`config.mk`:
```
export PLATFORM = asap7
export DESIGN_NAME = instr_sequencer
export DESIGN_NICKNAME = d
export VERILOG_FILES = /design/src/rtl/instr_sequencer.sv
export SDC_FILE = /design/constraint.sdc
export NUM_CORES = 1
export LEC_CHECK = 0
export BUFFER_PORTS_ARGS = -buffer_cell BUFx2_ASAP7_75t_R
export CORE_UTILIZATION = 54
export CORNER = BC
export CTS_BUF_LIST = BUFx4_ASAP7_75t_R BUFx8_ASAP7_75t_R
export DETAILED_ROUTE_END_ITERATION = 10
export GPL_ROUTABILITY_DRIVEN = 0
export PLACE_DENSITY_LB_ADDON = 0.1
export REMOVE_ABC_BUFFERS = 1
export SLEW_MARGIN = 20
export SYNTH_ARGS = -nofsm -noshare
export SYNTH_HDL_FRONTEND = slang
export SYNTH_SLANG_ARGS = --single-unit
```
`constraint.sdc`:
```
# times in ps, capacitances in fF
create_clock -name clk -period 290 [get_ports clk]
set_input_delay 14.5 -clock clk [delete_from_list [all_inputs] [get_ports clk]]
set_output_delay 14.5 -clock clk [all_outputs]
set_load 10 [all_outputs]
```
`src/rtl/instr_sequencer.sv`:
```
// Purpose: multi-cycle instruction sequencer stepping FETCH..JUMP by path class, with stage timeout and illegal-class detection.
// Latency: one cycle minimum per stage; a stage exits on the edge its qualified done is sampled high.
// Backpressure: each stage waits on its done handshake; a stalled stage faults to HALT after TIMEOUT cycles.
module instr_sequencer #(
    parameter int TIMEOUT = 15
) (
    input  logic        clk,
    input  logic        rst_n,
    input  logic        run,
    input  logic        halt_req,
    input  logic        fetch_done,
    input  logic        decode_done,
    input  logic [3:0]  path_index,
    input  logic        exec_done,
    input  logic        mem_done,
    input  logic        wb_done,
    input  logic        jump_done,
    output logic        fetch_en,
    output logic        decode_en,
    output logic        exec_en,
    output logic        mem_en,
    output logic        wb_en,
    output logic        jump_en,
    output logic        jump,
    output logic [3:0]  path_q,
    output logic [2:0]  state,
    output logic        busy,
    output logic [31:0] instr_count,
    output logic        timeout_err,
    output logic        illegal_err
);

    typedef enum logic [2:0] {
        S_IDLE   = 3'd0,
        S_FETCH  = 3'd1,
        S_DECODE = 3'd2,
        S_EXEC   = 3'd3,
        S_MEM    = 3'd4,
        S_WB     = 3'd5,
        S_JUMP   = 3'd6,
        S_HALT   = 3'd7
    } state_t;

    localparam logic [31:0] TIMER_LAST = 32'(TIMEOUT - 1);

    state_t      state_q;
    state_t      state_d;
    logic [3:0]  path_r;
    logic [31:0] retire_cnt;
    logic [31:0] timer_q;
    logic        tout_r;
    logic        ill_r;

    logic        in_stage;
    logic        stage_done;
    logic        load_path;
    logic        set_ill;
    logic        set_tout;
    logic        retire;

    // Next-state logic: each done is only looked at in its own stage; timeout is the fallback when no done arrives.
    always_comb begin
        state_d    = state_q;
        in_stage   = 1'b0;
        stage_done = 1'b0;
        load_path  = 1'b0;
        set_ill    = 1'b0;
        set_tout   = 1'b0;
        retire     = 1'b0;
        case (state_q)
            S_IDLE: begin
                if (run && !halt_req) state_d = S_FETCH;
            end
            S_FETCH: begin
                in_stage   = 1'b1;
                stage_done = fetch_done;
                if (fetch_done) state_d = S_DECODE;
            end
            S_DECODE: begin
                in_stage   = 1'b1;
                stage_done = decode_done;
                if (decode_done) begin
                    load_path = 1'b1;
                    case (path_index)
                        4'd0, 4'd1, 4'd2, 4'd3: state_d = S_EXEC;
                        4'd5, 4'd8:             state_d = S_JUMP;
                        4'd6:                   state_d = S_WB;
                        4'd15:                  state_d = S_HALT;
                        default: begin
                            state_d = S_HALT;
                            set_ill = 1'b1;
                        end
                    endcase
                end
            end
            S_EXEC: begin
                in_stage   = 1'b1;
                stage_done = exec_done;
                if (exec_done) begin
                    // Only classes 0..3 reach EXEC, so the default arm is class 3.
                    case (path_r)
                        4'd0:       state_d = S_WB;
                        4'd1, 4'd2: state_d = S_MEM;
                        default:    state_d = S_JUMP;
                    endcase
                end
            end
            S_MEM: begin
                in_stage   = 1'b1;
                stage_done = mem_done;
                if (mem_done) state_d = (path_r == 4'd1) ? S_WB : S_JUMP;
            end
            S_WB: begin
                in_stage   = 1'b1;
                stage_done = wb_done;
                if (wb_done) state_d = S_JUMP;
            end
            S_JUMP: begin
                in_stage   = 1'b1;
                stage_done = jump_done;
                if (jump_done) begin
                    retire  = 1'b1;
                    state_d = (run && !halt_req) ? S_FETCH : S_IDLE;
                end
            end
            default: state_d = S_HALT;
        endcase
        // A done on the expiry edge has already chosen a normal transition above.
        if (in_stage && !stage_done && (timer_q == TIMER_LAST)) begin
            state_d  = S_HALT;
            set_tout = 1'b1;
        end
    end

    // State, latched path class, retire counter and sticky error flags.
    always_ff @(posedge clk) begin
        if (!rst_n) begin
            state_q    <= S_IDLE;
            path_r     <= 4'd0;
            retire_cnt <= 32'd0;
            tout_r     <= 1'b0;
            ill_r      <= 1'b0;
        end else begin
            state_q <= state_d;
            if (load_path) path_r <= path_index;
            if (retire) retire_cnt <= retire_cnt + 32'd1;
            if (set_tout) tout_r <= 1'b1;
            if (set_ill) ill_r <= 1'b1;
        end
    end

    // Stage timer restarts on every state change and counts stalled cycles within a stage.
    always_ff @(posedge clk) begin
        if (!rst_n) begin
            timer_q <= 32'd0;
        end else if (state_d != state_q) begin
            timer_q <= 32'd0;
        end else if (in_stage) begin
            timer_q <= timer_q + 32'd1;
        end
    end

    assign fetch_en    = (state_q == S_FETCH);
    assign decode_en   = (state_q == S_DECODE);
    assign exec_en     = (state_q == S_EXEC);
    assign mem_en      = (state_q == S_MEM);
    assign wb_en       = (state_q == S_WB);
    assign jump_en     = (state_q == S_JUMP);
    assign jump        = (state_q == S_JUMP) &&
                         ((path_r == 4'd5) || (path_r == 4'd6) || (path_r == 4'd8));
    assign path_q      = path_r;
    assign state       = state_q;
    assign busy        = (state_q != S_IDLE) && (state_q != S_HALT);
    assign instr_count = retire_cnt;
    assign timeout_err = tout_r;
    assign illegal_err = ill_r;

endmodule
```
# After elaboration in Yosys (flattened, before gate mapping)
# Cells that the tools add are included.
# word_totals
register_bits	73
in_bits	14
wordCells	72
# classes
addsub	2
n_eq_ne	21
mux	23
bitwise	1
reduce_logical	19
# ops
cell	n
32-bit by 1-bit adder with 32-bit output, second input constant	2
32-bit by 4-bit equality test with 1-bit output, second input constant	1
3-bit 2-to-1 mux	8
3-bit case mux with 7 select lines	1
4-bit by 3-bit equality test with 1-bit output, second input constant	4
4-bit by 2-bit equality test with 1-bit output, second input constant	3
4-bit equality test, second input constant	3
1-bit 2-to-1 mux	10
3-bit equality test, second input constant	3
3-bit case mux with 3 select lines	1
4-bit by 1-bit equality test with 1-bit output, second input constant	2
4-bit zero test	2
8-bit OR reduction	1
3-bit by 2-bit equality test with 1-bit output, second input constant	2
1-bit case mux with 6 select lines	1
2-bit OR reduction	3
6-bit OR reduction	1
1-bit logical AND	5
2-bit case mux with 2 select lines	1
4-bit OR reduction	1
3-bit by 1-bit equality test with 1-bit output, second input constant	1
3-bit zero test	1
3-bit != test	1
3-bit != test, second input constant	1
other kinds (5)	7

# Logic depth before layout (Yosys ltp)
# Gate-level depths: netlist of run 1.
# logic_depth
ltp_word	8
mapped_depth	10

# Worst setup path after synthesis of run 1
# OpenSTA, ideal clock, no wires.
# synth_path
kind	reg2reg
startpoint	register state_q[2] (netlist: state[2])
endpoint	register timer_q[10]
setup_time_ps	15.4
arrival_ps	279.8
required_time_ps	274.6
slack_ps	-5.2
path_stages_with_launch	9
n_path_buf	1
path_cell_list	DFFHQNx1 > INVx1 > AND3x1 > AO32x1 > OR4x1 > NOR2x1 > XNOR2x2 > BUFx2 > AND4x1
# synth_between
elab_chain_cells	8
# synth_lines
element	line_no	text
start: declaration	46	state_t state_q;
start signal: assignment	144	state_q <= state_d;
3-bit equality test *	--	
named net mem_en	21	output logic mem_en,
1-bit case mux with 6 select lines / 6-bit OR reduction (equally long branches)	--	
1-bit zero test / 1-bit 2-to-1 mux (equally long branches)	129, 70	
1-bit logical AND (2 in a row)	129	if (in_stage && !stage_done && (timer_q == TIMER_LAST)) begin
3-bit 2-to-1 mux	129	
3-bit != test	156	end else if (state_d != state_q) begin
2-bit OR reduction (no source line)	--	
end signal: assignment	159	timer_q <= timer_q + 32'd1;
end: declaration	50	logic [31:0] timer_q;
# The timed path passes the listed nets; every way through them passes the cells marked *.
# A chain may end at the register's enable or synchronous reset.

# Worst setup path after layout of run 1
# layout_path
startpoint	register state_q[1] (netlist: state[1])
endpoint	register timer_q[6]
# layout_between
elab_chain_cells	8
# layout_lines
element	line_no	text
3-bit equality test, or another cell as far along	70	case (state_q)
1-bit case mux with 6 select lines / 6-bit OR reduction (equally long branches)	--	
1-bit zero test / 1-bit 2-to-1 mux (equally long branches)	129, 70	
1-bit logical AND (2 in a row)	129	
3-bit 2-to-1 mux	129	
3-bit != test	156	
2-bit OR reduction (no source line)	--	
# Parallel ways exist; a longest one is shown, timed or not.

==> results of run 1 <==
==> where the power goes <==
| part | switching [mW] | total (mW) | internal, mW |
|---|---|---|---|
| Combinational | 0.0902 | 0.136 | 0.0457 |
| Clock | 0.133 | 0.272 | 0.139 |
| Sequential | 0.00493 | 0.390 | 0.385 |
==> worst register-to-register path: cells and delay by family (launching register included) <==
kind	cells	stage delay (ps)
DFF	1	43
AOI/OAI and AO/OA	1	10
buffers and inverters	4	80
and+or+nand+nor	5	127
==> Yosys cell counts, drive strengths merged <==
| master | count | share of area |
|---|---|---|
| BUF | 24 | 0.032 |
| OR4 | 29 | 0.052 |
| AO221 | 2 | 0.0051 |
| OA22 | 1 | 0.0026 |
| AND5 | 3 | 0.0061 |
| NOR3 | 3 | 0.0084 |
| XOR2 | 20 | 0.056 |
| NAND3 | 1 | 0.0028 |
| OA21 | 10 | 0.018 |
| OA211 | 4 | 0.0082 |
| OR5 | 13 | 0.027 |
| AND4 | 20 | 0.036 |
| AND2 | 14 | 0.021 |
| OR2 | 12 | 0.018 |
| NOR2 | 11 | 0.017 |
| AO21 | 8 | 0.012 |
| AO32 | 2 | 0.0041 |
| OA31 | 1 | 0.0038 |
| XNOR2 | 17 | 0.049 |
| NAND2 | 23 | 0.035 |
| AND3 | 57 | 0.087 |
| INV | 55 | 0.042 |
| OR3 | 29 | 0.044 |
| OAI21 | 17 | 0.035 |
| AOI21 | 2 | 0.0041 |
| DFFHQN | 73 | 0.37 |
==> stage by stage <==
step	instance area, um2	setup slack (ps)	total power [mW]
2_1_floorplan	55.2	-70.1	0.499
3_3_place_gp	63.7	25.4	0.539
3_5_place_dp	63.7	22.4	0.539
4_1_cts	65.6	26.2	0.800
5_1_grt	65.6	16.2	0.817
6_report	65.6	23.3	0.798
==> registers in the layout, summed over array words and instances, names as in the netlist <==
signal       cells
illegal_err      1
instr_count     32
path_q           4
state            3
timeout_err      1
timer_q         32
==> per-layer routing <==
metal / vias to the layer above / share of wire
M7: - / 0
M3: 170 / 0.47
M4: 45 / 0.081
M6: 0 / 0
M1: 1703 / -
M5: 0 / 0.033
M2: 2214 / 0.41
==> area by class of cell <==
type / instances / area share
Clock inverter: 2 / 0.00200
Inverter: 55 / 0.0367
Sequential cell: 73 / 0.325
Timing Repair Buffer: 80 / 0.0972
Multi-Input combinational cell: 299 / 0.481
Tap cell: 74 / 0.0329
Clock buffer: 14 / 0.0251
==> cell usage in the layout (no fill, tap or decap), drive strengths merged, types with 2 or more instances in the layout <==
cell    instances
BUF            94
DFFHQN         73
AND3           57
INV            57
OR3            29
OR4            29
NAND2          23
AND4           20
XOR2           20
OAI21          17
XNOR2          17
AND2           14
OR5            13
OR2            12
NOR2           11
OA21           10
AO21            8
OA211           4
NOR3            3
AND5            3
AO221           2
AOI21           2
AO32            2
==> worst paths after layout <==
check | start | end | cells after the start
setup / recovery | state[1]$_SDFF_PN0_ | timer_q[6]$_SDFFE_PP0P_ | 10
hold reg to reg | illegal_err$_SDFFE_PN0P_ | illegal_err$_SDFFE_PN0P_ | 1
hold / removal | path_index[0] | illegal_err$_SDFFE_PN0P_ | 4
setup reg to reg | state[1]$_SDFF_PN0_ | timer_q[6]$_SDFFE_PP0P_ | 10
==> kinds of logic after synthesis <==
group,count (synthesis),share of synthesized area
compound gates,47,0.0927
xor+xnor,37,0.105
buf+inv,79,0.0743
flops,73,0.373
simple gates,215,0.355
==> flow_summary_export.csv, run 1 <==
group,metric,value,unit
layout,final-seq-area,21.3,um2
routing,totalWireLength,1.02,mm
sta,timing.hold.ws,2.85,ps
routing,wl_m2,420,um
sta,setup_violations,0,
critical_path,cp_data_required_time,329,ps
layout,multiInputGateArea,31.6,um2
min_path,hold_class,"in -> reg",
clocking,clk_latency,47,ps
floorplanning,num_rows,37,
layout,fill_cells,568,
yosys,syn_avg_cell_area,0.127,um2
routing,drc,0,
yosys,ys_warn_count,1,
critical_path,crit_type,"reg -> reg",
grt,first_global_vias,3926,
sta,period_needed,267,ps
floorplanning,ios,63,
critical_path,arrival,306,ps
critical_path,crit_buf_inv,4,
grt,grt_use_m3,0.169,
routing,ant_nets,0,
critical_path,worst_path_max_delay_cell,"DFFHQNx1",
routing,drt_iter0_markers,82,
routing,wire_per_inst,1.71,um
grt,grt_pass1_wl,1.71,mm
clocking,cts_root_buffer,"BUFx4",
clocking,cts_resized,0,
sta,fin_worst_skew,3.01,ps
clocking,holdBufCountCts,1,
clocking,cts_setup_buffers,0,
layout,antenna_cells,0,
grt,grtUsageTotal,0.0856,
routing,firstDrtPassIters,3,
yosys,ys_seq_area_frac,0.373,
clocking,numCtsBuffers,9,
floorplanning,die_h,12.3,um
clocking,cts.path.max_buffers,2,
sta,rsz0062_at_grt,"false",
critical_path,worstPathMaxFanout,32,
critical_path,critPathLaunchType,"register",
grt,m4_usage,0.0316,
pwr,p_leak,43.2,nW
job,maxCapViolations,0,
sta,max_freq,3750,MHz
pwr,ir_worst_vdd,4.03,mV
critical_path,crit_path_frequent_cell,"AND4x1",
clocking,cts_num_sinks,73,
layout,fin_util,0.643,
floorplanning,start_util,0.560,
placement,place_inst,580,
sta,final.period_utilization,0.920,
critical_path,crit_path_cell_trace,"BUFx6f -> INVx1 -> OR4x1 -> AND4x1 -> AND3x1 -> BUFx3 -> OAI21x1 -> AND4x1 -> BUFx6f -> AND4x1",
layout,final_cells,597,
floorplanning,core-area,102,um2
placement,portBuffers,62,
clocking,cts_tree,"built",
floorplanning,die_x,12.3,um
yosys,netlist_area,57.1,um2
routing,wl_m3,484,um
clocking,htreeDepth,3,
critical_path,crit_path_end_kind,"register",
grt,grtUsagem2,0.194,
grt,busiest_layer,"M2",
critical_path,path_delay_family,"simple AND/OR/NAND/NOR gates",
placement,dp_hpwl,766,um
grt,grt.overflow.total,0,
yosys,post_synth_inst_count,451,
layout,drive_above_1_share,0.329,
pwr,p_per_area,12200,nW/um2
layout,nets,532,
layout,area_growth,14.8,%
sta,slew_violations,0,
sta,relSlewSlack,0.723,
critical_path,cpPeakStageDelay,43,ps
run_status,status,"complete, no violations",
sta,worst_slew_pin_slew,88.6,ps
sta,tns,0,ps
yosys,yosysUniqueCellTypes,29,
clocking,path_clk_slew,17,ps
sta,final_hold_viol_count,0,
grt,grt_max_degree,40,
critical_path,r2r_slack,23,ps
routing,num_vias,4132,
yosys,synth_seq_cells,73,
floorplanning,dieArea,151,um2
routing,m4_length,83,um
routing,viasPerCell,6.92,
Power figures use the tool's default switching activity.
==> run 2: changes to the inputs <==
- CORE_MARGIN: default -> 1.5
- SETUP_SLACK_MARGIN: default -> 5.0
==> run 2 against run 1 <==
Via count increased by 1.8%. Routed wire length is 6.8% higher. Clock power down 3%. Core utilization grew 0.12 points. Sequential share of layout area decreased by 0.23 points. Sequential cell count unchanged. Worst setup slack lost 3.9 ps. Global-route usage down 1.0 points. Critical path depth down 1. Highest routed layer unchanged. Final cell count is 1.2% higher.
==> flow_summary_export.csv, run 2 (same netlist as run 1, synthesis figures left out) <==
group,metric,value,unit
routing,drt_iter0_markers,100,
critical_path,cp_data_required_time,329,ps
layout,area_growth,15.7,%
sta,tns,0,ps
placement,place_inst,587,
critical_path,crit_type,"reg -> reg",
critical_path,path_delay_family,"simple AND/OR/NAND/NOR gates",
floorplanning,ios,63,
layout,final_common_cell,"DFFHQNx1",
routing,wl_m2,447,um
grt,grt_pass1_wl,1.80,mm
layout,antenna_cells,0,
pwr,seq_power_share,0.490,
pwr,p_leak,43.8,nW
critical_path,critPathLaunchType,"register",
pwr,p_int,0.556,mW
critical_path,crit_path_end_kind,"register",
critical_path,worst_path_max_delay_cell,"DFFHQNx1",
pwr,p_switching,0.240,mW
critical_path,crit_path_cell_trace,"INVx1 -> OR4x1 -> AND4x1 -> AND3x1 -> BUFx3 -> OAI21x1 -> AND4x1 -> BUFx6f -> AND4x1",
grt,grt.overflow.total,0,
pwr,ir_worst_vdd,4.73,mV
sta,max_freq,3700,MHz
layout,final_cell_mix,"DFFHQNx1 (73), BUFx2 (63), AND3x1 (57)",
layout,final_cells,604,
sta,worst_slew_pin_slew,87.2,ps
routing,ant_nets,0,
floorplanning,dieArea,176,um2
pwr,p_sw_frac,0.302,
floorplanning,core-area,102,um2
critical_path,r2r_slack,19,ps
clocking,cts.path.max_buffers,2,
pwr,p_per_area,12100,nW/um2
sta,final_hold_viol_count,0,
layout,finalInstanceArea,66.0,um2
layout,drive_above_1_share,0.338,
placement,portBuffers,62,
sta,rsz0062_at_grt,"false",
min_path,hold_class,"in -> reg",
routing,firstDrtPassIters,3,
sta,period_needed,271,ps
critical_path,worstPathMaxFanout,32,
job,maxCapViolations,0,
pwr,combPwrFrac,0.178,
routing,wl_m3,512,um
clocking,path_clk_slew,18,ps
placement,place_area,64.3,um2
routing,wire_per_inst,1.81,um
routing,m4_length,93,um
grt,grtUsageTotal,0.0755,
sta,setup_violations,0,
clocking,cts_num_sinks,73,
run_status,status,"complete, no violations",
layout,nets,539,
grt,grt_max_degree,40,
critical_path,crit_path_frequent_cell,"AND4x1",
floorplanning,num_rows,37,
routing,viasPerCell,6.97,
sta,slew_violations,0,
floorplanning,die_h,13.3,um
sta,fin_worst_skew,2.88,ps
critical_path,crit_buf_inv,3,
critical_path,cpPeakStageDelay,53,ps
routing,totalWireLength,1.09,mm
floorplanning,die_x,13.3,um
clocking,htreeDepth,3,
grt,first_global_vias,3934,
placement,dp_hpwl,826,um
floorplanning,start_util,0.557,
clocking,cts_root_buffer,"BUFx4",
sta,final.period_utilization,0.933,
pwr,p_total,0.796,mW
clocking,cts_tree,"built",
pwr,clockPowerShare,0.332,
sta,relSlewSlack,0.727,
routing,drc,0,
routing,num_vias,4207,
critical_path,arrival,310,ps
sta,timing.hold.ws,2.13,ps
clocking,clk_latency,48,ps
clocking,numCtsBuffers,9,
[run 2: routing by layer]
layer | vias to the layer above | part of all wire | GRT usage
M1 | 1716 | - | -
M3 | 211 | 0.47 | 0.144
M5 | 0 | 0.035 | 0.0269
M2 | 2231 | 0.41 | 0.173
M7 | - | 0 | 0
M4 | 49 | 0.085 | 0.0255
M6 | 0 | 0 | 0
[run 2: path summary, 6_finish.rpt]
path	startpoint	end	depth (start not counted)
setup / recovery	state[2]$_SDFF_PN0_	timer_q[13]$_SDFFE_PP0P_	9
hold / removal	path_index[0]	illegal_err$_SDFFE_PN0P_	4
setup reg to reg	state[2]$_SDFF_PN0_	timer_q[13]$_SDFFE_PP0P_	9
hold reg to reg	illegal_err$_SDFFE_PN0P_	illegal_err$_SDFFE_PN0P_	1
[run 2: layout make-up]
cell class | count | area [um2]
Sequential cell | 73 | 21.3
Fill cell | 573 | 36.5
Inverter | 55 | 2.41
Multi-Input combinational cell | 299 | 31.6
Clock inverter | 4 | 0.321
Timing Repair Buffer | 87 | 6.93
Clock buffer | 12 | 1.37
Tap cell | 74 | 2.16
[run 2: power groups by stage]
stage          registers (mW)  logic [mW]  clock network, mW
3_3_place_gp            0.405       0.141                  0
5_1_grt                 0.391       0.147              0.277
6_report                0.390       0.142              0.264
4_1_cts                 0.391       0.141              0.265
2_1_floorplan           0.409      0.0901                  0
3_5_place_dp            0.405       0.141                  0
[run 2: worst min-delay path, cell delays in order]
cell	delay, ps
BUFx2	10
BUFx2	16
AO21x1	15
AOI21x1	7
[run 2: stage by stage]
stage          utilization  setup slack [ps]
3_5_place_dp         0.627              23.7
3_3_place_gp         0.627              25.4
2_1_floorplan            -             -70.1
4_1_cts              0.644              26.6
6_report             0.644              19.4
5_1_grt              0.644              13.0
[run 2: what timing repair did]
action                                  in CTS  in global routing
hold buffers                                 1                  0
resized for setup                            0                  0
hold endpoints to repair                     1                  0
endpoints found under the setup margin       0                  0
setup buffers                                0                  0
==> run 3: changes to the inputs <==
- CAP_MARGIN: default -> 20
- CORE_UTILIZATION: 54 -> 52
- CTS_BUF_LIST: BUFx4_ASAP7_75t_R BUFx8_ASAP7_75t_R -> BUFx16f_ASAP7_75t_R
==> run 3 against run 2 <==
Via count up 0.86%. Cell area rose by 3.0%. Core utilization is 0.84 points lower. Total power up 33%. Combinational power barely moved. Clock skew grew 4.3 ps. Largest power group is now clock. Critical path depth increased by 1. First-iteration DRC count fell by 32%. Global-route usage increased by 0.079 points. Routed wire length grew 1.0%. Non-clock buffer count is 3 lower. Largest cell class unchanged. Sequential share of layout area fell by 0.93 points. Critical endpoint is now timer_q[10]$_SDFFE_PP0P_.
==> flow_summary_export.csv, run 3 (same netlist as run 1, synthesis figures left out) <==
group,metric,value,unit
layout,finalInstanceArea,68.0,um2
sta,timing.hold.ws,3.08,ps
layout,final_cell_mix,"DFFHQNx1 (73), BUFx2 (62), AND3x1 (57)",
layout,final_cells,603,
floorplanning,dieArea,182,um2
clocking,clk_latency,41,ps
sta,slew_violations,0,
clocking,cts_num_sinks,73,
layout,final-seq-area,21.3,um2
clocking,holdBufCountCts,0,
critical_path,critPathLaunchType,"register",
placement,place_inst,587,
sta,final_hold_viol_count,0,
critical_path,worst_path_max_delay_cell,"DFFHQNx1",
sta,setup_slack,18.0,ps
routing,wire_per_inst,1.83,um
critical_path,r2r_start,"state[1]$_SDFF_PN0_",
layout,multiInputGateArea,31.6,um2
clocking,htreeDepth,3,
clocking,cts_resized,0,
critical_path,rr_worst_depth,10,
routing,wl_m2,442,um
floorplanning,start_util,0.534,
routing,viasPerCell,7.04,
routing,drc,0,
layout,area_growth,19.1,%
grt,grtUsageTotal,0.0763,
critical_path,cp-endpoint,"timer_q[10]$_SDFFE_PP0P_",
routing,firstDrtPassIters,4,
layout,fin_util,0.636,
sta,final.period_utilization,0.938,
sta,worst_slew_pin_slew,71.8,ps
min_path,hold_class,"in -> reg",
placement,portBuffers,62,
floorplanning,ios,63,
layout,antenna_cells,0,
sta,relSlewSlack,0.776,
routing,wl_m3,540,um
sta,rsz0062_at_grt,"false",
layout,nets,536,
sta,max_freq,3680,MHz
sta,setup_violations,0,
grt,grt.overflow.total,0,
critical_path,crit_path_end_kind,"register",
critical_path,cpPeakStageDelay,38,ps
critical_path,cp_data_required_time,318,ps
sta,fin_worst_skew,7.22,ps
min_path,hp-start,"path_index[0]",
routing,m4_length,76,um
critical_path,arrival,300,ps
clocking,cts_tree,"built",
routing,num_vias,4243,
clocking,cts_setup_buffers,0,
layout,drive_above_1_share,0.332,
floorplanning,die_h,13.5,um
floorplanning,num_rows,38,
routing,totalWireLength,1.10,mm
critical_path,worstPathMaxFanout,32,
routing,drt_iter0_markers,68,
clocking,cts.path.max_buffers,2,
placement,place_area,64.1,um2
job,maxCapViolations,0,
critical_path,crit_type,"reg -> reg",
sta,period_needed,272,ps
critical_path,worstSetupStartpoint,"state[1]$_SDFF_PN0_",
clocking,path_clk_slew,8,ps
critical_path,rr_endpoint,"timer_q[10]$_SDFFE_PP0P_",
floorplanning,core-area,107,um2
grt,grt_max_degree,40,
critical_path,crit_path_cell_trace,"BUFx3 -> INVx1 -> OR4x1 -> AND4x1 -> AND3x1 -> BUFx3 -> OAI21x1 -> AND4x1 -> BUFx6f -> AND4x1",
clocking,cts_root_buffer,"BUFx16f",
critical_path,crit_path_frequent_cell,"AND4x1",
clocking,numCtsBuffers,9,
grt,grt_pass1_wl,1.84,mm
sta,tns,0,ps
pwr,p_leak,45.9,nW
run_status,status,"complete, no violations",
critical_path,r2r_slack,18,ps
pwr,p_per_area,15600,nW/um2
floorplanning,die_x,13.5,um
pwr,ir_worst_vdd,11.8,mV
placement,dp_hpwl,839,um
layout,final_common_cell,"DFFHQNx1",
layout,fill_cells,572,
pwr,p_total,1.06,mW
placement,post-place-ws,19.4,ps
grt,first_global_vias,3933,
routing,ant_nets,0,
## run 3: routing by layer
metal | vias up | GRT usage | part of all wire
M7 | - | 0 | 0
M6 | 0 | 0 | 0
M4 | 52 | 0.0230 | 0.069
M5 | 2 | 0.0263 | 0.040
M3 | 191 | 0.150 | 0.49
M2 | 2286 | 0.173 | 0.40
M1 | 1712 | - | -
## run 3: how the worst min path moves through the flow
stage / to / slack, ps / cells after the start
5_1_grt: illegal_err$_SDFFE_PN0P_ / 3 / 3
2_1_floorplan: instr_count[0]$_SDFFE_PN0P_ / 14 / 1
4_1_cts: illegal_err$_SDFFE_PN0P_ / 3 / 3
6_report: illegal_err$_SDFFE_PN0P_ / 3 / 3
3_3_place_gp: illegal_err$_SDFFE_PN0P_ / 37 / 1
3_5_place_dp: illegal_err$_SDFFE_PN0P_ / 37 / 1
## run 3: critical path, delay by kind of cell (launching register included)
family | cells | cell delay [ps]
buffers and inverters | 4 | 87
AND/OR/NAND/NOR | 5 | 114
AO/OA/AOI/OAI | 1 | 10
flip-flops | 1 | 38
## run 3: final cells by class
class,instances,area share
multi-input cells,299,0.464
flip-flops and latches,73,0.313
repair buffers,84,0.0982
clock buffers,11,0.0519
inverters,55,0.0354
well taps,76,0.0326
clock inverters,5,0.00450
## run 3: power breakdown
| part | internal, mW | total [mW] | switching (mW) |
|---|---|---|---|
| Clock | 0.349 | 0.522 | 0.173 |
| Combinational | 0.0504 | 0.141 | 0.0903 |
| Sequential | 0.390 | 0.395 | 0.00566 |
| Total | 0.789 | 1.06 | 0.269 |
